The PDK used here is ASAP7 with modified .lib files: the timing, capacitance and power values were changed, while the .lef, .gds and wire RC files are unchanged. All results below are for the modified .lib, and differ from what the original PDK gives.

===== src/rtl/program_loader_pkg.sv =====
// Shared definitions for the boot-time program loader: FSM states and stream framing constants.
package loader_pkg;

  typedef enum logic [2:0] {
    IDLE    = 3'd0,
    LEN_HI  = 3'd1,
    LEN_LO  = 3'd2,
    RX_WORD = 3'd3,
    WRITE   = 3'd4,
    CHECK   = 3'd5,
    DONE    = 3'd6,
    ERROR   = 3'd7
  } state_t;

  localparam int LEN_BYTES      = 2;
  localparam int BYTES_PER_WORD = 4;

endpackage


===== src/rtl/program_loader_byte_assembler.sv =====
// Big-endian byte-to-word assembler. full pulses alongside the shift that supplies the 4th byte,
// and word presents the completed value in that same cycle so the caller can register it.
module byte_assembler
  import loader_pkg::*;
(
  input  logic        clock,
  input  logic        rst,
  input  logic        clear,
  input  logic        shiftEn,
  input  logic [7:0]  byteIn,
  output logic [31:0] word,
  output logic        full
);

  logic [23:0] shift_r;
  logic [1:0]  count_r;

  // Shift bytes in MSB-first; the 2-bit counter wraps after the 4th byte to start the next word.
  always_ff @(posedge clock) begin
    if (rst) begin
      shift_r <= 24'd0;
      count_r <= 2'd0;
    end else if (clear) begin
      shift_r <= 24'd0;
      count_r <= 2'd0;
    end else if (shiftEn) begin
      shift_r <= {shift_r[15:0], byteIn};
      count_r <= count_r + 2'd1;
    end else begin
      shift_r <= shift_r;
      count_r <= count_r;
    end
  end

  // Completed word and the completion strobe.
  always_comb begin
    word = {shift_r, byteIn};
    full = 1'b0;
    if (shiftEn && (count_r == 2'(BYTES_PER_WORD - 1))) begin
      full = 1'b1;
    end else begin
      full = 1'b0;
    end
  end

endmodule


===== src/rtl/program_loader.sv =====
// Boot loader: parses a 16-bit word-count header and writes big-endian words to instruction memory.
// Optional trailer XOR checksum enabled by defining LOADER_CHECKSUM_EN.
module program_loader
  import loader_pkg::*;
#(
  parameter int DATA_WIDTH = 32,
  parameter int MEM_DEPTH  = 1024,
  parameter int ADDR_BITS  = 10
) (
  input  logic                  clock,
  input  logic                  rst,
  input  logic                  start,
  input  logic [7:0]            byteIn,
  input  logic                  byteValid,
  output logic                  byteReady,
  output logic                  memWrite,
  output logic [ADDR_BITS-1:0]  memAddr,
  output logic [DATA_WIDTH-1:0] memData,
  output logic                  busy,
  output logic                  done,
  output logic                  error,
  output logic [15:0]           wordCount
);

  state_t      state_r;
  logic [7:0]  len_hi_r;
  logic [15:0] n_r;
  logic [15:0] len_s;
  logic        xfer_s;
  logic        shift_en_s;
  logic        clear_s;
  logic [31:0] asm_word_s;
  logic        asm_full_s;
`ifdef LOADER_CHECKSUM_EN
  logic [7:0]  xor_r;
`endif

  // Handshake decode and assembler control.
  always_comb begin
    len_s      = {len_hi_r, byteIn};
    xfer_s     = byteValid && byteReady;
    shift_en_s = 1'b0;
    clear_s    = 1'b0;
    if ((state_r == RX_WORD) && xfer_s) begin
      shift_en_s = 1'b1;
    end else begin
      shift_en_s = 1'b0;
    end
    if (start && ((state_r == IDLE) || (state_r == DONE) || (state_r == ERROR))) begin
      clear_s = 1'b1;
    end else begin
      clear_s = 1'b0;
    end
  end

  byte_assembler u_asm (
    .clock   (clock),
    .rst     (rst),
    .clear   (clear_s),
    .shiftEn (shift_en_s),
    .byteIn  (byteIn),
    .word    (asm_word_s),
    .full    (asm_full_s)
  );

  // Loader FSM with registered outputs.
  always_ff @(posedge clock) begin
    if (rst) begin
      state_r   <= IDLE;
      len_hi_r  <= 8'd0;
      n_r       <= 16'd0;
      byteReady <= 1'b0;
      memWrite  <= 1'b0;
      memAddr   <= '0;
      memData   <= '0;
      busy      <= 1'b0;
      done      <= 1'b0;
      error     <= 1'b0;
      wordCount <= 16'd0;
`ifdef LOADER_CHECKSUM_EN
      xor_r     <= 8'd0;
`endif
    end else begin
      memWrite <= 1'b0;
      case (state_r)
        IDLE, DONE, ERROR: begin
          if (start) begin
            state_r   <= LEN_HI;
            byteReady <= 1'b1;
            busy      <= 1'b1;
            done      <= 1'b0;
            error     <= 1'b0;
            wordCount <= 16'd0;
            memAddr   <= '0;
`ifdef LOADER_CHECKSUM_EN
            xor_r     <= 8'd0;
`endif
          end
        end
        LEN_HI: begin
          if (xfer_s) begin
            len_hi_r <= byteIn;
            state_r  <= LEN_LO;
          end
        end
        LEN_LO: begin
          if (xfer_s) begin
            n_r <= len_s;
            if (len_s == 16'd0) begin
`ifdef LOADER_CHECKSUM_EN
              state_r   <= CHECK;
`else
              state_r   <= DONE;
              done      <= 1'b1;
              busy      <= 1'b0;
              byteReady <= 1'b0;
`endif
            end else if ({1'b0, len_s} > 17'(MEM_DEPTH)) begin
              // Oversized images are rejected before any write, so memAddr can never wrap.
              state_r   <= ERROR;
              error     <= 1'b1;
              busy      <= 1'b0;
              byteReady <= 1'b0;
            end else begin
              state_r <= RX_WORD;
            end
          end
        end
        RX_WORD: begin
          if (xfer_s) begin
`ifdef LOADER_CHECKSUM_EN
            xor_r <= xor_r ^ byteIn;
`endif
            if (asm_full_s) begin
              state_r   <= WRITE;
              byteReady <= 1'b0;
              memWrite  <= 1'b1;
              memData   <= DATA_WIDTH'(asm_word_s);
            end
          end
        end
        WRITE: begin
          wordCount <= wordCount + 16'd1;
          if ((wordCount + 16'd1) == n_r) begin
`ifdef LOADER_CHECKSUM_EN
            state_r   <= CHECK;
            byteReady <= 1'b1;
`else
            state_r   <= DONE;
            done      <= 1'b1;
            busy      <= 1'b0;
`endif
          end else begin
            memAddr   <= memAddr + ADDR_BITS'(1);
            state_r   <= RX_WORD;
            byteReady <= 1'b1;
          end
        end
`ifdef LOADER_CHECKSUM_EN
        CHECK: begin
          if (xfer_s) begin
            byteReady <= 1'b0;
            busy      <= 1'b0;
            if (byteIn == xor_r) begin
              state_r <= DONE;
              done    <= 1'b1;
            end else begin
              state_r <= ERROR;
              error   <= 1'b1;
            end
          end
        end
`endif
        default: begin
          state_r   <= IDLE;
          byteReady <= 1'b0;
          busy      <= 1'b0;
        end
      endcase
    end
  end

endmodule

===== config.mk =====
export PLATFORM = asap7
export DESIGN_NAME = program_loader
export DESIGN_NICKNAME = d
export VERILOG_FILES = /design/src/rtl/program_loader_pkg.sv /design/src/rtl/program_loader_byte_assembler.sv /design/src/rtl/program_loader.sv
export SDC_FILE = /design/constraint.sdc
export NUM_CORES = 1
export LEC_CHECK = 0
export BC_NLDM_LIB_FILES = /design/modified/asap7sc7p5t_AO_RVT_FF_nldm_211120.lib /design/modified/asap7sc7p5t_INVBUF_RVT_FF_nldm_220122.lib /design/modified/asap7sc7p5t_OA_RVT_FF_nldm_211120.lib /design/modified/asap7sc7p5t_SIMPLE_RVT_FF_nldm_211120.lib /design/modified/asap7sc7p5t_SEQ_RVT_FF_nldm_220123.lib
export BUFFER_PORTS_ARGS = -buffer_cell BUFx2_ASAP7_75t_R
export CORE_MARGIN = 1
export CORE_UTILIZATION = 40
export CORNER = BC
export DETAILED_ROUTE_END_ITERATION = 8
export PLACE_DENSITY = 0.68
export SETUP_SLACK_MARGIN = 50.0
export SLEW_MARGIN = 20
export SYNTH_ARGS = -nofsm -noshare
export SYNTH_HDL_FRONTEND = slang
export SYNTH_SLANG_ARGS = --single-unit

===== constraint.sdc =====
# times in ps, capacitances in fF
create_clock -name clock -period 510 [get_ports clock]
set_input_delay 51 -clock clock [delete_from_list [all_inputs] [get_ports clock]]
set_output_delay 51 -clock clock [all_outputs]
set_load 0.5 [all_outputs]

===== asap7_excerpts/config.mk =====
# From asap7/config.mk (excerpt)
# The design's config.mk overrides what is set with ?=.
export DONT_USE_CELLS          = *x1p*_ASAP7* *xp*_ASAP7*
export DONT_USE_CELLS          += SDF* ICG*
export MIN_ROUTING_LAYER       ?= M2
export MIN_CLK_ROUTING_LAYER   ?= M4
export MAX_ROUTING_LAYER       ?= M7

===== asap7_excerpts/tech.lef =====
# From asap7/lef/asap7_tech_1x_201209.lef (excerpt)
LAYER M2
  TYPE ROUTING ;
  DIRECTION HORIZONTAL ;
  WIDTH 0.018 ;
  PITCH 0.045 0.036 ;
END M2
LAYER M3
  TYPE ROUTING ;
  DIRECTION VERTICAL ;
  PITCH 0.036 ;
  WIDTH 0.018 ;
END M3
LAYER M4
  TYPE ROUTING ;
  DIRECTION HORIZONTAL ;
  PITCH 0.048 ;
  WIDTH 0.024 ;
END M4
LAYER M5
  TYPE ROUTING ;
  DIRECTION VERTICAL ;
  PITCH 0.048 ;
  WIDTH 0.024 ;
END M5
LAYER M6
  TYPE ROUTING ;
  DIRECTION HORIZONTAL ;
  PITCH 0.064 ;
  WIDTH 0.032 ;
END M6
LAYER M7
  TYPE ROUTING ;
  DIRECTION VERTICAL ;
  PITCH 0.064 ;
  WIDTH 0.032 ;
  TYPE ROUTING ;
  DIRECTION VERTICAL ;
END M7
# From asap7/lef/asap7sc7p5t_28_R_1x_220121a.lef (excerpt)
SITE asap7sc7p5t
  CLASS CORE ;
  SIZE 0.054 BY 0.270 ;
END asap7sc7p5t

===== asap7_excerpts/setRC.tcl =====
# From asap7/setRC.tcl (excerpt)
# kohm/um and fF/um, for estimates until the routed wires are extracted.
set_layer_rc -layer M2 -resistance 4.62311E-02 -capacitance 1.84542E-01
set_layer_rc -layer M3 -resistance 3.63251E-02 -capacitance 1.53955E-01
set_layer_rc -layer M4 -resistance 2.03083E-02 -capacitance 1.89434E-01
set_layer_rc -layer M5 -resistance 1.93005E-02 -capacitance 1.71593E-01
set_layer_rc -layer M6 -resistance 1.18619E-02 -capacitance 1.76146E-01
set_layer_rc -layer M7 -resistance 1.25311E-02 -capacitance 1.47030E-01
set_wire_rc -signal -resistance 3.23151E-02 -capacitance 1.73323E-01
set_wire_rc -clock -resistance 5.13971E-02 -capacitance 1.44549E-01

===== asap7_excerpts/modified/cells.lib =====
/* modified .lib (not the original values) */
/* Excerpt of the modified library that the flow read. Cells: for some kinds of gate, the type with
   the most total area after synthesis of the first run. Some cells of the worst setup path after
   synthesis of the first run are included. Some of that path's arcs have their delay table, with
   only the index points near the path's slews and loads. Of an arc's conditions, only those that
   set its delay on the path are kept. Further tables are examples, with their first few index
   points only. All files have the units and conditions of the first. Other cells, attributes and
   tables are omitted. */
/* /design/modified/asap7sc7p5t_AO_RVT_FF_nldm_211120.lib (modified) */
library (asap7sc7p5t_AO_RVT_FF_nldm_211120) {
  delay_model : table_lookup;
  capacitive_load_unit (1,ff);
  leakage_power_unit : "1pW";
  time_unit : "1ps";
  voltage_unit : "1V";
  nom_voltage : 0.77;
  lu_table_template (delay_template_7x7_x1) {
    variable_1 : input_net_transition;
    variable_2 : total_output_net_capacitance;
  }
  cell (AO211x2_ASAP7_75t_R) {
    area : 0.23328;
    pin (Y) {
      direction : output;
      function : "(A1 * A2) + (B) + (C)";
      timing () {
        related_pin : "A1";
        timing_sense : positive_unate;
        timing_type : combinational;
        cell_fall (delay_template_7x7_x1) {
          index_1 ("10, 20");
          index_2 ("1.44, 2.88, 5.76");
          values ( \
            "20.8978, 23.7944, 28.6077", \
            "22.7785, 25.6767, 30.5093" \
          );
        }
      }
    }
    pin (A1) {
      direction : input;
      capacitance : 1.12892;
    }
    pin (A2) {
      direction : input;
      capacitance : 1.06975;
    }
    pin (B) {
      direction : input;
      capacitance : 1.02128;
    }
    pin (C) {
      direction : input;
      capacitance : 1.06679;
    }
  }
  cell (AO21x1_ASAP7_75t_R) {
    area : 0.08748;
    leakage_power () {
      value : 63.9718;
    }
    pin (Y) {
      direction : output;
      function : "(A1 * A2) + (B)";
    }
    pin (A1) {
      direction : input;
      capacitance : 0.700609;
    }
    pin (A2) {
      direction : input;
      capacitance : 0.716615;
    }
    pin (B) {
      direction : input;
      capacitance : 0.716943;
    }
  }
}
/* /design/modified/asap7sc7p5t_INVBUF_RVT_FF_nldm_220122.lib (modified) */
library (asap7sc7p5t_INVBUF_RVT_FF_nldm_211120) {
  lu_table_template (delay_template_7x7_x1) {
    variable_1 : input_net_transition;
    variable_2 : total_output_net_capacitance;
  }
  cell (BUFx2_ASAP7_75t_R) {
    area : 0.0729;
    leakage_power () {
      value : 58.2757;
    }
    pin (Y) {
      direction : output;
      function : "A";
    }
    pin (A) {
      direction : input;
      capacitance : 0.813629;
    }
  }
  cell (BUFx6f_ASAP7_75t_R) {
    area : 0.1458;
    pin (Y) {
      direction : output;
      function : "A";
      timing () {
        related_pin : "A";
        timing_sense : positive_unate;
        timing_type : combinational;
        cell_fall (delay_template_7x7_x1) {
          index_1 ("10, 20, 40");
          index_2 ("2.88, 5.76, 11.52");
          values ( \
            "21.3842, 23.9746, 28.392", \
            "26.305, 28.9355, 33.272", \
            "33.3675, 36.144, 40.6816" \
          );
        }
      }
    }
    pin (A) {
      direction : input;
      capacitance : 1.87976;
    }
  }
  cell (INVx1_ASAP7_75t_R) {
    area : 0.04374;
    leakage_power () {
      value : 22.5052;
    }
    pin (Y) {
      direction : output;
      function : "!A";
      timing () {
        related_pin : "A";
        timing_sense : negative_unate;
        timing_type : combinational;
        cell_rise (delay_template_7x7_x1) {
          index_1 ("5, 10");
          index_2 ("0.72, 1.44, 2.88");
          values ( \
            "8.70022, 12.0084, 18.4862", \
            "11.1761, 14.8254, 21.2741" \
          );
        }
      }
    }
    pin (A) {
      direction : input;
      capacitance : 0.629019;
    }
  }
}
/* /design/modified/asap7sc7p5t_OA_RVT_FF_nldm_211120.lib (modified) */
library (asap7sc7p5t_OA_RVT_FF_nldm_211120) {
  lu_table_template (delay_template_7x7_x1) {
    variable_1 : input_net_transition;
    variable_2 : total_output_net_capacitance;
  }
  power_lut_template (power_template_7x7_x1) {
    variable_1 : input_transition_time;
    variable_2 : total_output_net_capacitance;
  }
  cell (OA211x2_ASAP7_75t_R) {
    area : 0.11664;
    leakage_power () {
      value : 94.4882;
    }
    pin (Y) {
      direction : output;
      function : "(A1 * B * C) + (A2 * B * C)";
      internal_power () {
        related_pin : "C";
        when : "(!A1 * A2 * B)";
        rise_power (power_template_7x7_x1) {
          index_1 ("5, 10");
          index_2 ("1.44, 2.88, 5.76");
          values ( \
            "0.295083, 0.302797, 0.31467", \
            "0.292346, 0.299799, 0.311775" \
          );
        }
      }
    }
    pin (A1) {
      direction : input;
      capacitance : 0.687281;
    }
    pin (A2) {
      direction : input;
      capacitance : 0.724432;
    }
    pin (B) {
      direction : input;
      capacitance : 0.555012;
    }
    pin (C) {
      direction : input;
      capacitance : 0.568021;
    }
  }
  cell (OAI21x1_ASAP7_75t_R) {
    area : 0.11664;
    pin (Y) {
      direction : output;
      function : "(!A1 * !A2) + (!B)";
      timing () {
        related_pin : "B";
        timing_sense : negative_unate;
        timing_type : combinational;
        when : "(!A1 * A2)";
        cell_rise (delay_template_7x7_x1) {
          index_1 ("10, 20, 40");
          index_2 ("0.72, 1.44");
          values ( \
            "6.52051, 7.99757", \
            "8.48541, 10.4945", \
            "11.1526, 13.8846" \
          );
        }
      }
    }
    pin (A1) {
      direction : input;
      capacitance : 1.5738;
    }
    pin (A2) {
      direction : input;
      capacitance : 1.37023;
    }
    pin (B) {
      direction : input;
      capacitance : 1.75119;
    }
  }
}
/* /design/modified/asap7sc7p5t_SIMPLE_RVT_FF_nldm_211120.lib (modified) */
library (asap7sc7p5t_SIMPLE_RVT_FF_nldm_250407) {
  lu_table_template (delay_template_7x7) {
    variable_1 : input_net_transition;
    variable_2 : total_output_net_capacitance;
  }
  power_lut_template (power_template_7x7) {
    variable_1 : input_transition_time;
    variable_2 : total_output_net_capacitance;
  }
  cell (AND3x1_ASAP7_75t_R) {
    area : 0.08748;
    cell_leakage_power : 58.0341;
    leakage_power () {
      value : 58.0341;
    }
    pin (Y) {
      direction : output;
      function : "(A * B * C)";
    }
    pin (A) {
      direction : input;
      capacitance : 0.803586;
    }
    pin (B) {
      direction : input;
      capacitance : 0.75331;
    }
    pin (C) {
      direction : input;
      capacitance : 0.793863;
    }
  }
  cell (AND5x2_ASAP7_75t_R) {
    area : 0.2916;
    pin (Y) {
      direction : output;
      function : "(A * B * C * D * E)";
      timing () {
        related_pin : "D";
        timing_sense : positive_unate;
        timing_type : combinational;
        cell_fall (delay_template_7x7) {
          index_1 ("5, 10, 20");
          index_2 ("5.76, 11.52");
          values ( \
            "27.6801, 35.4501", \
            "29.4636, 37.22", \
            "33.1051, 40.874" \
          );
        }
      }
    }
    pin (A) {
      direction : input;
      capacitance : 1.33655;
    }
    pin (B) {
      direction : input;
      capacitance : 1.27748;
    }
    pin (C) {
      direction : input;
      capacitance : 1.31658;
    }
    pin (D) {
      direction : input;
      capacitance : 1.27562;
    }
    pin (E) {
      direction : input;
      capacitance : 1.26121;
    }
  }
  cell (NAND2x1_ASAP7_75t_R) {
    area : 0.08748;
    cell_leakage_power : 77.4042;
    leakage_power () {
      value : 77.4042;
    }
    pin (Y) {
      direction : output;
      function : "(!A) + (!B)";
      timing () {
        related_pin : "A";
        timing_sense : negative_unate;
        timing_type : combinational;
        cell_rise (delay_template_7x7) {
          index_1 ("5, 10");
          index_2 ("0.72, 1.44, 2.88");
          values ( \
            "14.2691, 17.9532, 25.1147", \
            "17.2849, 20.9911, 28.2013" \
          );
        }
      }
      internal_power () {
        related_pin : "B";
        rise_power (power_template_7x7) {
          index_1 ("5, 10");
          index_2 ("0.72, 1.44, 2.88");
          values ( \
            "0.31597, 0.345458, 0.372438", \
            "0.288184, 0.313767, 0.343524" \
          );
        }
      }
    }
    pin (A) {
      direction : input;
      capacitance : 1.44583;
    }
    pin (B) {
      direction : input;
      capacitance : 1.44794;
    }
  }
  cell (NOR2x1_ASAP7_75t_R) {
    area : 0.08748;
    cell_leakage_power : 41.2856;
    leakage_power () {
      value : 41.2856;
    }
    pin (Y) {
      direction : output;
      function : "(!A * !B)";
      timing () {
        related_pin : "A";
        timing_sense : negative_unate;
        timing_type : combinational;
        cell_rise (delay_template_7x7) {
          index_1 ("5, 10");
          index_2 ("0.72, 1.44");
          values ( \
            "8.3746, 10.7062", \
            "9.87886, 12.2849" \
          );
        }
      }
    }
    pin (A) {
      direction : input;
      capacitance : 1.27464;
    }
    pin (B) {
      direction : input;
      capacitance : 1.2919;
    }
  }
  cell (OR3x1_ASAP7_75t_R) {
    area : 0.08748;
    cell_leakage_power : 79.3593;
    leakage_power () {
      value : 79.3593;
    }
    pin (Y) {
      direction : output;
      function : "(A) + (B) + (C)";
    }
    pin (A) {
      direction : input;
      capacitance : 0.647158;
    }
    pin (B) {
      direction : input;
      capacitance : 0.607055;
    }
    pin (C) {
      direction : input;
      capacitance : 0.639805;
    }
  }
  cell (OR4x2_ASAP7_75t_R) {
    area : 0.11664;
    pin (Y) {
      direction : output;
      function : "(A) + (B) + (C) + (D)";
      timing () {
        related_pin : "B";
        timing_sense : positive_unate;
        timing_type : combinational;
        cell_fall (delay_template_7x7) {
          index_1 ("40, 80");
          index_2 ("2.88, 5.76");
          values ( \
            "60.1762, 67.9188", \
            "70.8625, 78.8661" \
          );
        }
      }
    }
    pin (A) {
      direction : input;
      capacitance : 0.650383;
    }
    pin (B) {
      direction : input;
      capacitance : 0.60783;
    }
    pin (C) {
      direction : input;
      capacitance : 0.605566;
    }
    pin (D) {
      direction : input;
      capacitance : 0.623418;
    }
  }
  cell (XNOR2x1_ASAP7_75t_R) {
    area : 0.17496;
    pin (Y) {
      direction : output;
      function : "(A * B) + (!A * !B)";
      timing () {
        related_pin : "B";
        timing_sense : positive_unate;
        timing_type : combinational;
        when : "A";
        cell_fall (delay_template_7x7) {
          index_1 ("10, 20, 40");
          index_2 ("0.72, 1.44");
          values ( \
            "15.7798, 17.6696", \
            "19.0139, 20.9031", \
            "23.6513, 25.599" \
          );
        }
      }
    }
    pin (A) {
      direction : input;
      capacitance : 1.63078;
    }
    pin (B) {
      direction : input;
      capacitance : 1.64826;
    }
  }
  cell (XNOR2x2_ASAP7_75t_R) {
    area : 0.16038;
    cell_leakage_power : 145.103;
    leakage_power () {
      value : 145.103;
    }
    pin (Y) {
      direction : output;
      function : "(A * B) + (!A * !B)";
    }
    pin (A) {
      direction : input;
      capacitance : 1.04977;
    }
    pin (B) {
      direction : input;
      capacitance : 0.98391;
    }
  }
}
/* /design/modified/asap7sc7p5t_SEQ_RVT_FF_nldm_220123.lib (modified) */
library (asap7sc7p5t_SEQ_RVT_FF_nldm_220123) {
  lu_table_template (delay_template_7x7) {
    variable_1 : input_net_transition;
    variable_2 : total_output_net_capacitance;
  }
  power_lut_template (passive_power_template_7x1) {
    variable_1 : input_transition_time;
  }
  cell (DFFHQNx1_ASAP7_75t_R) {
    area : 0.2916;
    leakage_power () {
      value : 137.135;
    }
    pin (QN) {
      direction : output;
      function : "IQN";
      timing () {
        related_pin : "CLK";
        timing_sense : non_unate;
        timing_type : rising_edge;
        cell_fall (delay_template_7x7) {
          index_1 ("5, 10, 20");
          index_2 ("2.88, 5.76, 11.52");
          values ( \
            "41.5655, 50.4255, 65.2031", \
            "43.095, 51.954, 66.7169", \
            "45.8049, 54.6668, 69.46" \
          );
        }
      }
    }
    pin (CLK) {
      direction : input;
      capacitance : 0.52201;
      internal_power () {
        when : "(!D * !QN)";
        fall_power (passive_power_template_7x1) {
          index_1 ("5, 10, 20");
          values ( \
            "1.00002, 0.991943, 0.984759" \
          );
        }
      }
    }
    pin (D) {
      direction : input;
      capacitance : 0.62135;
    }
    ff (IQN,IQNN) {
      clocked_on : "CLK";
      next_state : "!D";
    }
  }
}

(results with the modified .lib)
# Word-level counts from Yosys, hierarchy flattened
# Index checks and enable logic that the tools add are counted.
# Widths: inputs -> output; s select.
# word_totals
register_bits	116
ram_bits	0
mem_count	0
romBits	0
latch_bits	0
in_bits	12
output_inout_bits	63
# op_classes
n_mul	0
muxes	37
eq_ne	19
n_div	0
bitwise_logic	4
shifts	0
order_cmp	1
add_sub_neg	3
n_reduce_logical	25
# op_table
cell	n
$pmux 16 s2	1
$mux 3	8
$mux 10	2
$ne 2x2->1 const B	10
$pmux 10 s2	1
$reduce_and 5->1	4
$mux 1	19
$add 16x1->16 const B	1
$eq 16x16->1	1
$gt 16x11->1 const B	1
$logic_not 16->1	1
$mux 16	1
$pmux 3 s5	1
$add 10x1->10 const B	1
$eq 3x3->1 const B	3
$reduce_and 7->1	1
$eq 3x2->1 const B	2
$reduce_and 2->1	3
$reduce_and 3->1	2
$reduce_or 3->1	2
$pmux 1 s5	1
$logic_and 1x1->1	4
$not 1->1	4
$pmux 1 s4	1
11 further kinds	14

# Logic depth before layout (Yosys ltp)
# Gate-level depths: netlist of the first run.
# depth
word_depth	8
ltp_mapped	11
ltp_nobuf	8

# By module
# From an unflattened synthesis of the first run, not the netlist that was laid out.
# unflattened
cells_unflattened	668
hier_area_um2	84.535
# modules_own_cells
module	area_per_inst_um2	cells_each	instances
program_loader	68.264	545	1
byte_assembler	16.271	123	1

# Worst setup path after synthesis of the first run
# No wires, ideal clock.
# synth_timing
path_type	reg2reg
from	register wordCount[8]
to	register memAddr[9]
required_time_ps	496.1
slack_ps	101.7
path_stages_with_launch	11
path_buffers	2
period_less_slack_ps	408.3
arrival_ps	394.4
path_cell_list	DFFHQNx1 -> OR4x2 -> OR5x1 -> BUFx6f -> XNOR2x1 -> AO211x2 -> AND5x2 -> BUFx6f -> OR4x1 -> OR3x1 -> OAI21x1
# synth_via
elab_chain_len	4
# synth_rtl
element	line	text
from (decl)	program_loader.sv:22	output logic [15:0] wordCount
from (signal assigned)	program_loader.sv:143	wordCount <= wordCount + 16'd1;
$add 16x1->16	program_loader.sv:144	if ((wordCount + 16'd1) == n_r) begin
$eq 16x16->1	program_loader.sv:144	
$ne 2x2->1 (no line)	n/a	
$reduce_and 3->1 (no line)	n/a	
to (signal assigned)	program_loader.sv:154	memAddr <= memAddr + ADDR_BITS'(1);
to (decl)	program_loader.sv:17	output logic [ADDR_BITS-1:0] memAddr,
# Every way passes these cells.
# A chain may end at the register's enable or synchronous reset.

# Worst setup path in the final report of the first run
# Same ends and word-level chain as after synthesis.

# Cells and area after synthesis of the first run, for the excerpt's cell types
# synth_cells_by_type
lib_cell	n	area_um2
DFFHQNx1	116	33.826
OA211x2	83	9.681
NAND2x1	91	7.961
INVx1	102	4.461
XNOR2x2	20	3.208
AO21x1	31	2.712
BUFx2	37	2.697
OR3x1	23	2.012
OAI21x1	11	1.283
AND3x1	12	1.050
NOR2x1	11	0.962
BUFx6f	3	0.437
XNOR2x1	2	0.350
AND5x2	1	0.292
AO211x2	1	0.233
OR4x2	1	0.117
types not in the excerpt (19)	105	12.247
total	650	83.529

# Cell delays on the worst setup path before layout of the first run
# No wires, ideal clock.
# synth_launch
path_type	reg2reg
launch_clock_arrival_ps	0.0
# synth_arcs
lib_cell	arc	edge_in_out	in_slew_ps	fanout	load_cap_fF	arc_delay_ps
DFFHQNx1	CLK->QN	rise->fall	0.0	8	6.60	51.1
OR4x2	B->Y	fall->fall	42.1	5	4.01	63.8
OR5x1	E->Y	fall->fall	28.4	1	1.87	58.5
BUFx6f	A->Y	fall->fall	26.4	7	8.10	33.0
XNOR2x1	B->Y	fall->fall	17.4	1	1.13	19.2
AO211x2	A1->Y	fall->fall	15.2	1	1.23	21.5
AND5x2	D->Y	fall->fall	8.8	2	2.85	25.1
BUFx6f	A->Y	fall->fall	12.8	10	10.38	28.9
OR4x1	B->Y	fall->fall	19.7	2	1.87	45.9
OR3x1	C->Y	fall->fall	24.2	1	1.75	39.0
OAI21x1	B->Y	fall->rise	21.3	1	0.62	8.4
# synth_capture
arrival_ps	394.4
required_time_ps	496.1
slack_ps	101.7

(results with the modified .lib)
==> results of run 1 <==
==> through the flow <==
step / hold WS (ps) / setup slack [ps] / instances
6_report: 16.76 / 60.90 / 848
5_1_grt: 13.93 / 51.07 / 848
4_1_cts: 12.30 / 64.15 / 848
3_5_place_dp: 37.12 / 70.44 / 796
3_3_place_gp: 36.90 / 73.97 / 796
2_1_floorplan: 36.13 / 101.7 / 650
==> report_power, final <==
group	switching [mW]	internal [mW]	leakage, nW
sequential	0.0300	0.518	17.4
combinational	0.124	0.143	35.7
clock	0.177	0.448	3.61
total	0.331	1.11	56.7
==> flip-flops by register name, summed over array words and instances, names as in the netlist, 2 cells and up <==
register and cells:
memData 32, u_asm.shift_r 24, n_r 16, wordCount 16
memAddr 10, len_hi_r 8, state_r 3, u_asm.count_r 2
==> how the worst max path moves through the flow <==
| stage | startpoint | end | slack [ps] | depth (start not counted) |
|---|---|---|---|---|
| 3_5_place_dp | wordCount[8] | memAddr[9] | 70 | 8 |
| 6_report | wordCount[8] | memAddr[9] | 61 | 8 |
| 2_1_floorplan | wordCount[8] | memAddr[9] | 102 | 10 |
| 4_1_cts | wordCount[2] | memAddr[9] | 64 | 9 |
| 5_1_grt | wordCount[8] | memAddr[9] | 51 | 8 |
| 3_3_place_gp | wordCount[8] | memAddr[9] | 74 | 8 |
==> synthesized netlist by cell type, types with 2 or more instances <==
master,number
DFFHQNx1,116
INVx1,102
NAND2x1,91
OA211x2,83
BUFx2,37
AO21x1,31
OR3x1,23
OA21x2,21
XNOR2x2,20
AOI21x1,14
OR4x1,13
AND3x1,12
NOR2x1,11
OAI21x1,11
AND2x2,9
OR2x2,9
AND4x1,7
OA31x2,5
XOR2x2,5
AND5x1,4
BUFx6f,3
NOR3x1,3
OR5x1,3
AO32x1,2
AOI221x1,2
BUFx3,2
OA22x2,2
XNOR2x1,2
==> cells by family (layout without fill, tap and decap cells) <==
logic type	after synthesis	count (layout)	synth area share [%]
and+or+nand+nor	188	188	20.91
DFF	116	116	40.50
buffers and inverters	145	237	9.391
xor gates and xnor gates	27	27	5.219
AOI/OAI and AO/OA	174	174	23.98
==> placed cells by master (no fill, tap or decap), types with 3 or more instances in the layout <==
cell,netlist,final
AND2x2,9,9
AND3x1,12,12
AND4x1,7,7
AND5x1,4,4
AO21x1,31,31
AOI21x1,14,14
BUFx10,0,16
BUFx16f,0,3
BUFx2,37,94
BUFx3,2,7
DFFHQNx1,116,116
INVx1,102,102
INVx4,0,4
NAND2x1,91,90
NOR2x1,11,11
OA211x2,83,83
OA21x2,21,21
OA31x2,5,5
OAI21x1,11,11
OR2x2,9,9
OR3x1,23,23
OR4x1,13,13
XNOR2x2,20,20
XOR2x2,5,5
==> per-layer routing <==
layer / global-route usage, % / up-vias / part of all wire (%)
M1: - / 2349 / -
M2: 18.15 / 3216 / 42
M3: 14.60 / 255 / 48
M4: 2.295 / 57 / 7.3
M5: 2.518 / 0 / 3.3
M6: 0 / 0 / 0
M7: 0 / - / 0
==> what timing repair did <==
action,CTS,global route
endpoints found under the hold margin,37,0
hold buffers,20,0
setup buffers,0,0
==> worst register-to-register path: cells and delay by family, from the launching register on <==
kind             cells  stage delay, ps
AND/OR/NAND/NOR      5             312
XOR/XNOR             1              32
AO/OA/AOI/OAI        2              32
flip-flops           1              60
==> area by class of cell <==
type	count	area (sq um)
Fill cell	1039	109.2
Multi-Input combinational cell	389	42.06
Sequential cell	116	33.83
Timing Repair Buffer	102	7.611
Clock buffer	24	5.030
Inverter	103	4.549
Tap cell	106	3.091
Clock inverter	8	0.9477
==> results_dict.tcl, run 1 <==
set metrics [dict create \
    arrival_ps 552 \
    routed-wl-m3_microns 793 \
    die_h_microns 16.45 \
    placed_area_sq_um 89.68 \
    synthesis.nets 662 \
    wl_per_cell_microns 1.966 \
    status "completed" \
    cts_tree "done" \
    hold_viol 0 \
    die_w_microns 16.45 \
    cap_viol_max_count 0 \
    endpoint_kind "register" \
    yosys_warnings 1 \
    synth_area_leaders "DFFHQNx1 40%, OA211x2 12%, NAND2x1 9.5%" \
    io_pins 75 \
    gp_congestion 0.5408 \
    grt_pass1_vias 5487 \
    rows 53 \
    wl_m2_microns 697 \
    fmax_mhz 2227 \
    cp_slowest_cell "OR5x1" \
    antenna_cells 0 \
    synthFlopType "DFFHQNx1" \
    start_kind "register" \
    clockBufferDepth 2 \
    tightest_slew_ps 201.6 \
    synth_top_area_share_pct 40.50 \
    worst_ep_required_time_ps 613 \
    synthToLayoutAreaGrowth_pct 16.27 \
    clock_skew_ps 8.243 \
    avgSynthCellArea_sq_um 0.1285 \
    synth_cell_types 35 \
    worstHoldEndpoint "memData[0]" \
    cts.htree.levels 4 \
    wl_m4_microns 121 \
    grt_max_degree 38 \
    numPortBuffers 74 \
    fin_total_pwr_mw 1.440 \
    clockRootBuffer "BUFx4" \
    p_per_area_nw_per_um2 14830 \
    drv_slew 0 \
    hold_path_startpoint "byteIn[0]" \
    via_per_inst 6.930 \
    fin_crit_sh_pct 88.06 \
    yosysSeqAreaShare_pct 40.50 \
    r2r-start "wordCount[8]" \
    layout_min_cycle_time_ps 449.1 \
    cts_sinks 116 \
    path_buf_inv 0 \
    design_area_sq_um 97.12 \
    r2r_end "memAddr[9]" \
    grt_overflow 0 \
    cts-resized-gates 0 \
    dr_total_vias 5877 \
    synth_area_sq_um 83.53 \
    clk_pin_slew_ps 21 \
    grtUsageTotal_pct 7.661 \
    drive_gt1_share_pct 39.76 \
    routed_wl_microns 1667 \
    syn_inst 650 \
    core_region_area_sq_um 206.3 \
    reg2reg_slack_ps 61 \
    grt_pass1_wl_microns 2669 \
    rsz0062_at_grt "no" \
    vdd_ir_drop_max_mv 4.393 \
    synth_seq_cells 116 \
    layout.nets 741 \
    crit_family "simple AND/OR/NAND/NOR gates" \
    worst-setup-path-type "register to register" \
    hpwlAfterDp_microns 1178 \
    fin_tns_setup_ps 0 \
    start_util_pct 40.48 \
    p_leak_nw 56.68 \
    hold_class "primary input to register" \
    path_cells "OR4x2, OR5x1, XNOR2x1, AO211x2, AND5x2, OR4x1, OR3x1, OAI21x1" \
    whs_path_depth 4 \
    path_max_fanout 20 \
    synth.largest_area_cell "DFFHQNx1" \
    maxSlewHeadroom_pct 37.01 \
    async_reset_ff_share_pct 0 \
    first_pass_iters 3 \
    dieArea_sq_um 270.6 \
    drc 0 \
    rr_worst_depth 8 \
    final_util_pct 47.07 \
    cp_slowest_stage_delay_ps 88 \
    setup_viol 0 \
    clk_latency_ps 119 \
    cts_made_buffers 17 \
    detail-route-antenna-nets 0 \
    drtIter0Drc 179 \
]
No activity file was read; power rests on OpenSTA's default activity.
==> run 2: changes to the inputs <==
CORE_UTILIZATION = 59   (was 40)
PLACE_DENSITY = 0.9   (was 0.68)
(results with the modified .lib)
==> run 2 against run 1 <==
Global-route usage up 2.7 points. Non-clock buffer count down 3. Sequential power about the same. Combinational power about the same. Worst setup slack better by 0.74 ps. Clock power down 7.2%. Core utilization up 23 points. First-iteration DRC count up 2.8%. Critical path depth unchanged. Fmax up 0.16%. Register-to-register slack about the same. Largest cell class unchanged. Highest routed layer unchanged.
==> results_dict.tcl, run 2 (synthesis gave the netlist of run 1 again) <==
set metrics [dict create \
    layout_commonest_cell "DFFHQNx1" \
    r2r-start "wordCount[8]" \
    grt_overflow 0 \
    numPortBuffers 74 \
    maxSlewHeadroom_pct 30.74 \
    cap_viol_max_count 0 \
    drv_slew 0 \
    r2r_end "memAddr[9]" \
    rows 43 \
    grt_pass1_wl_microns 2620 \
    path_depth 8 \
    p_per_area_nw_per_um2 14580 \
    path_cells "OR4x2, OR5x1, XNOR2x1, AO211x2, AND5x2, OR4x1, OR3x1, OAI21x1" \
    clock_skew_ps 6.315 \
    layout_common_cells "116 x DFFHQNx1, 101 x INVx1, 91 x BUFx2, 90 x NAND2x1, 83 x OA211x2" \
    fmax_mhz 2230 \
    design_area_sq_um 95.63 \
    routed-wl-m3_microns 792 \
    wl_m2_microns 605 \
    clk_pin_slew_ps 20 \
    rsz0062_at_grt "no" \
    placed_area_sq_um 89.10 \
    drc 0 \
    drtIter0Drc 184 \
    setup_viol 0 \
    routed_wl_microns 1597 \
    grt_pass1_vias 5503 \
    p_leak_nw 56.25 \
    arrival_ps 552 \
    start_kind "register" \
    top_register "memData" \
    first_pass_iters 4 \
    grt_max_degree 51 \
    gp_congestion 0.5669 \
    wl_per_cell_microns 1.936 \
    start_util_pct 60.84 \
    fin_tns_setup_ps 0 \
    reg2reg_slack_ps 62 \
    cts-resized-gates 0 \
    hold_class "primary input to register" \
    clockRootBuffer "BUFx4" \
    fin_total_pwr_mw 1.395 \
    layout.nets 738 \
    clockBufferDepth 2 \
    io_pins 75 \
    crit_family "simple AND/OR/NAND/NOR gates" \
    dr_total_vias 5991 \
    largest_reg_flops 32 \
    die_w_microns 13.90 \
    hpwlAfterDp_microns 1110 \
    cts_sinks 116 \
    vdd_ir_drop_max_mv 4.922 \
    via_per_inst 7.262 \
    worst-setup-path-type "register to register" \
    reg.largest.list "memData (32), u_asm.shift_r (24)" \
    tightest_slew_ps 221.6 \
    cp_slowest_cell "OR5x1" \
    grtUsageTotal_pct 10.34 \
    endpoint_kind "register" \
    dieArea_sq_um 193.2 \
    rr_worst_depth 8 \
    drive_gt1_share_pct 39.65 \
    layout_min_cycle_time_ps 448.4 \
    cts_tree "done" \
    worst_ep_required_time_ps 613 \
    antenna_cells 0 \
    core_region_area_sq_um 137.3 \
    cp-startpoint "wordCount[8]" \
    wl_m4_microns 150 \
    fin_crit_sh_pct 87.91 \
    path_max_fanout 20 \
    path_buf_inv 0 \
    detail-route-antenna-nets 0 \
    endpoint "memAddr[9]" \
    die_h_microns 13.90 \
    cp_slowest_stage_delay_ps 88 \
    clk_latency_ps 118 \
    synthToLayoutAreaGrowth_pct 14.49 \
    status "completed" \
    cts.htree.levels 4 \
    hold_viol 0 \
    cts_made_buffers 17 \
]
==> run 2: cell count changes in the layout (fill, tap and decap cells not counted), sizes merged <==
| cell | before | now |
|---|---|---|
| BUF | 126 | 124 |
| CKINVDC | 1 | 0 |
==> run 2: how the worst min path moves through the flow <==
stage | from | endpoint | slack, ps | depth (start not counted)
after global placement | memAddr[9] | memAddr[9] | 37 | 1
after CTS | rst | memAddr[3] | 0.07 | 3
after floorplan | memAddr[9] | memAddr[9] | 36 | 1
final | rst | wordCount[9] | 3 | 3
after detailed placement | memAddr[9] | memAddr[9] | 37 | 1
after global routing | rst | memAddr[3] | 0.7 | 3
==> run 2: area by class of cell <==
class | count | area, sq um
clock inverter | 7 | 0.6415
clock buffer | 25 | 4.651
timing repair buffer | 99 | 7.392
sequential | 116 | 33.83
inverter | 103 | 4.549
tap | 86 | 2.508
fill | 595 | 41.67
multi-input combinational | 389 | 42.06
==> run 2: stage by stage <==
step           cells  setup WS [ps]  hold WS [ps]  util [%]
2_1_floorplan    650          101.7         36.13         -
5_1_grt          825          55.62        0.7094     69.65
4_1_cts          825          68.12       0.07108     69.65
6_report         825          61.64         2.711     69.65
3_5_place_dp     776          71.27         37.07     64.89
3_3_place_gp     776          76.92         37.07     64.89
==> run 2: power by group <==
group	leakage [nW]	internal [mW]	total, mW	switching [mW]
sequential	17.4	0.518	0.548	0.0300
clock	3.27	0.414	0.580	0.165
combinational	35.6	0.143	0.267	0.123
==> run 2: repair_timing <==
item,4_1_cts,5_1_grt
setup buffers,0,0
hold endpoints to repair,34,0
hold buffers,17,0
==> run 2: worst min-delay path: stages <==
cell	delay (ps)
BUFx2	20
BUFx3	47
AOI21x1	13
==> run 2: per-layer routing <==
metal,GRT usage [%],part of all wire (%),up-vias
M2,23.50,38,3243
M6,0,0,0
M1,-,-,2344
M4,3.119,9.4,56
M7,0,0,-
M5,3.446,3.0,0
M3,20.47,50,348
==> run 3: changes to the inputs <==
CORE_UTILIZATION = 53   (was 59)
CTS_CLUSTER_DIAMETER = 25   (was not set)
PLACE_DENSITY = 0.86   (was 0.9)
clock period = 370 ps   (was 510 ps; I/O delays follow)
(results with the modified .lib)
==> run 3 against run 2 <==
Critical endpoint is now byteReady. Wire length increased by 9.1%. Sequential power increased by 37%. Largest cell class unchanged. Core utilization decreased by 4.5 points. Via count increased by 3.7%. The flow now finishes with violations (setup timing). Worst setup slack got worse by 81 ps. Clock skew increased by 0.83 ps. Register-to-register slack got worse by 81 ps. First-iteration DRC count increased by 30%.
==> results_dict.tcl, run 3 (synthesis gave the netlist of run 1 again) <==
set metrics [dict create \
    grt_pass1_vias 5867 \
    first_pass_iters 4 \
    cp_slowest_cell "OR5x2" \
    layout.nets 781 \
    die_w_microns 14.55 \
    layout_min_cycle_time_ps 389.2 \
    layout_common_cells "111 x DFFHQNx1, 101 x INVx1, 95 x BUFx2, 88 x NAND2x1, 83 x OA211x2" \
    largest_reg_flops 32 \
    placed_area_sq_um 92.29 \
    grt_pass1_wl_microns 2795 \
    dp_slack_ps -41.79 \
    drive_gt1_share_pct 44.81 \
    grt_max_degree 49 \
    reg.largest.list "memData (32), u_asm.shift_r (24)" \
    drtIter0Drc 239 \
    arrival_ps 502 \
    dr_total_vias 6214 \
    clockBufferDepth 2 \
    cts.htree.levels 4 \
    cp_slowest_stage_delay_ps 74 \
    worst_ep_required_time_ps 483 \
    io_pins 75 \
    clk_pin_slew_ps 19 \
    cts_made_buffers 17 \
    rows 46 \
    fmax_mhz 2569 \
    drv_slew 0 \
    grtUsageTotal_pct 10.26 \
    tightest_slew_ps 167.2 \
    dieArea_sq_um 211.8 \
    rsz0062_at_grt "yes" \
    hold_viol 0 \
    detail-route-antenna-nets 0 \
    finalWorstSetupSlack_ps -19.19 \
    layout_commonest_cell "DFFHQNx1" \
    antenna_cells 0 \
    design_area_sq_um 100.9 \
    start_kind "register" \
    endpoint_kind "register" \
    clockRootBuffer "BUFx4" \
    p_leak_nw 61.56 \
    top_register "memData" \
    start_util_pct 53.92 \
    path_cells "OR5x2, OR5x2, XNOR2x1, AO211x2, AND5x2, BUFx6f, OAI21x1, OA21x2, OR3x1" \
    whs_ps 4.794 \
    die_h_microns 14.55 \
    path_max_fanout 8 \
    numPortBuffers 74 \
    grt_overflow 0 \
    core_region_area_sq_um 154.9 \
    status "finished with violations" \
    crit_top_cell "OR5x2" \
    fin_crit_sh_pct 105.2 \
    clk_latency_ps 118 \
    via_per_inst 7.118 \
    cts_sinks 116 \
    clock_skew_ps 7.142 \
    final_util_pct 65.14 \
    maxSlewHeadroom_pct 47.76 \
    gp_congestion 0.5692 \
    drc 0 \
    synthToLayoutAreaGrowth_pct 20.82 \
    cts_tree "done" \
    worst-setup-path-type "register to register" \
    setup_viol 11 \
    hpwlAfterDp_microns 1200 \
    cap_viol_max_count 0 \
    p_per_area_nw_per_um2 19710 \
    vdd_ir_drop_max_mv 6.240 \
    wl_per_cell_microns 1.997 \
    routed_wl_microns 1743 \
    fin_total_pwr_mw 1.989 \
    hold_class "primary input to register" \
    violations "setup timing" \
]
run 3: cell count changes in the layout (fill, tap and decap cells not counted), sizes merged:
cell  change
BUF      +45
INV       -4
AND5      +1
run 3: report_power, final:
group          total [mW]  internal [mW]  switching [mW]
registers           0.753          0.716          0.0373
logic               0.412          0.223           0.189
clock network       0.824          0.608           0.215
total                1.99           1.55           0.442
run 3: stage by stage:
| step | setup TNS (ps) | instances |
|---|---|---|
| finish | -113.8 | 873 |
| global route | -187.7 | 873 |
| CTS | -88.86 | 869 |
| detailed placement | -359.9 | 813 |
| global placement | -282.9 | 813 |
| floorplan | -202.6 | 650 |
run 3: final timing paths:
check | slack [ps] | cells past startpoint | from | endpoint
min reg2reg | 38 | 1 | memAddr[9] | memAddr[9]
max reg2reg | -19 | 9 | wordCount[2] | byteReady
min | 5 | 4 | byteIn[0] | len_hi_r[0]
max | -19 | 9 | wordCount[2] | byteReady
run 3: critical path: cells and delay by family, from the launching register on:
kind	cells	cell delay [ps]
xor+xnor	1	16
simple gates	4	227
flops	1	43
buf+inv	1	35
compound gates	3	60
run 3: layer usage:
layer | wire length (microns) | vias to the layer above | part of all wire [%] | global-route usage [%]
M7 | 0 | - | 0 | 0
M6 | 0 | 0 | 0 | 0
M4 | 176 | 65 | 10 | 3.099
M3 | 875 | 376 | 50 | 20.83
M1 | - | 2435 | - | -
M2 | 635 | 3336 | 36 | 22.44
M5 | 56 | 2 | 3.2 | 3.485
run 3: repair_timing:
item / CTS / global route
endpoints found under the hold margin: 51 / 3
cloned: 1 / 0
pin swaps: 16 / 4
gates resized for setup: 15 / 5
setup buffers: 4 / 3
endpoints found under the setup margin: 33 / 25
hold buffers: 20 / 1
run 3: cell type report:
cell class              instances  area [sq um]
clock inverters                 3        0.2333
repair buffers                141         11.53
inverters                     103         4.578
clock buffers                  28         5.118
flip-flops and latches        116         33.90
fillers                       683         54.00
multi-input cells             390         42.88
well taps                      92         2.683
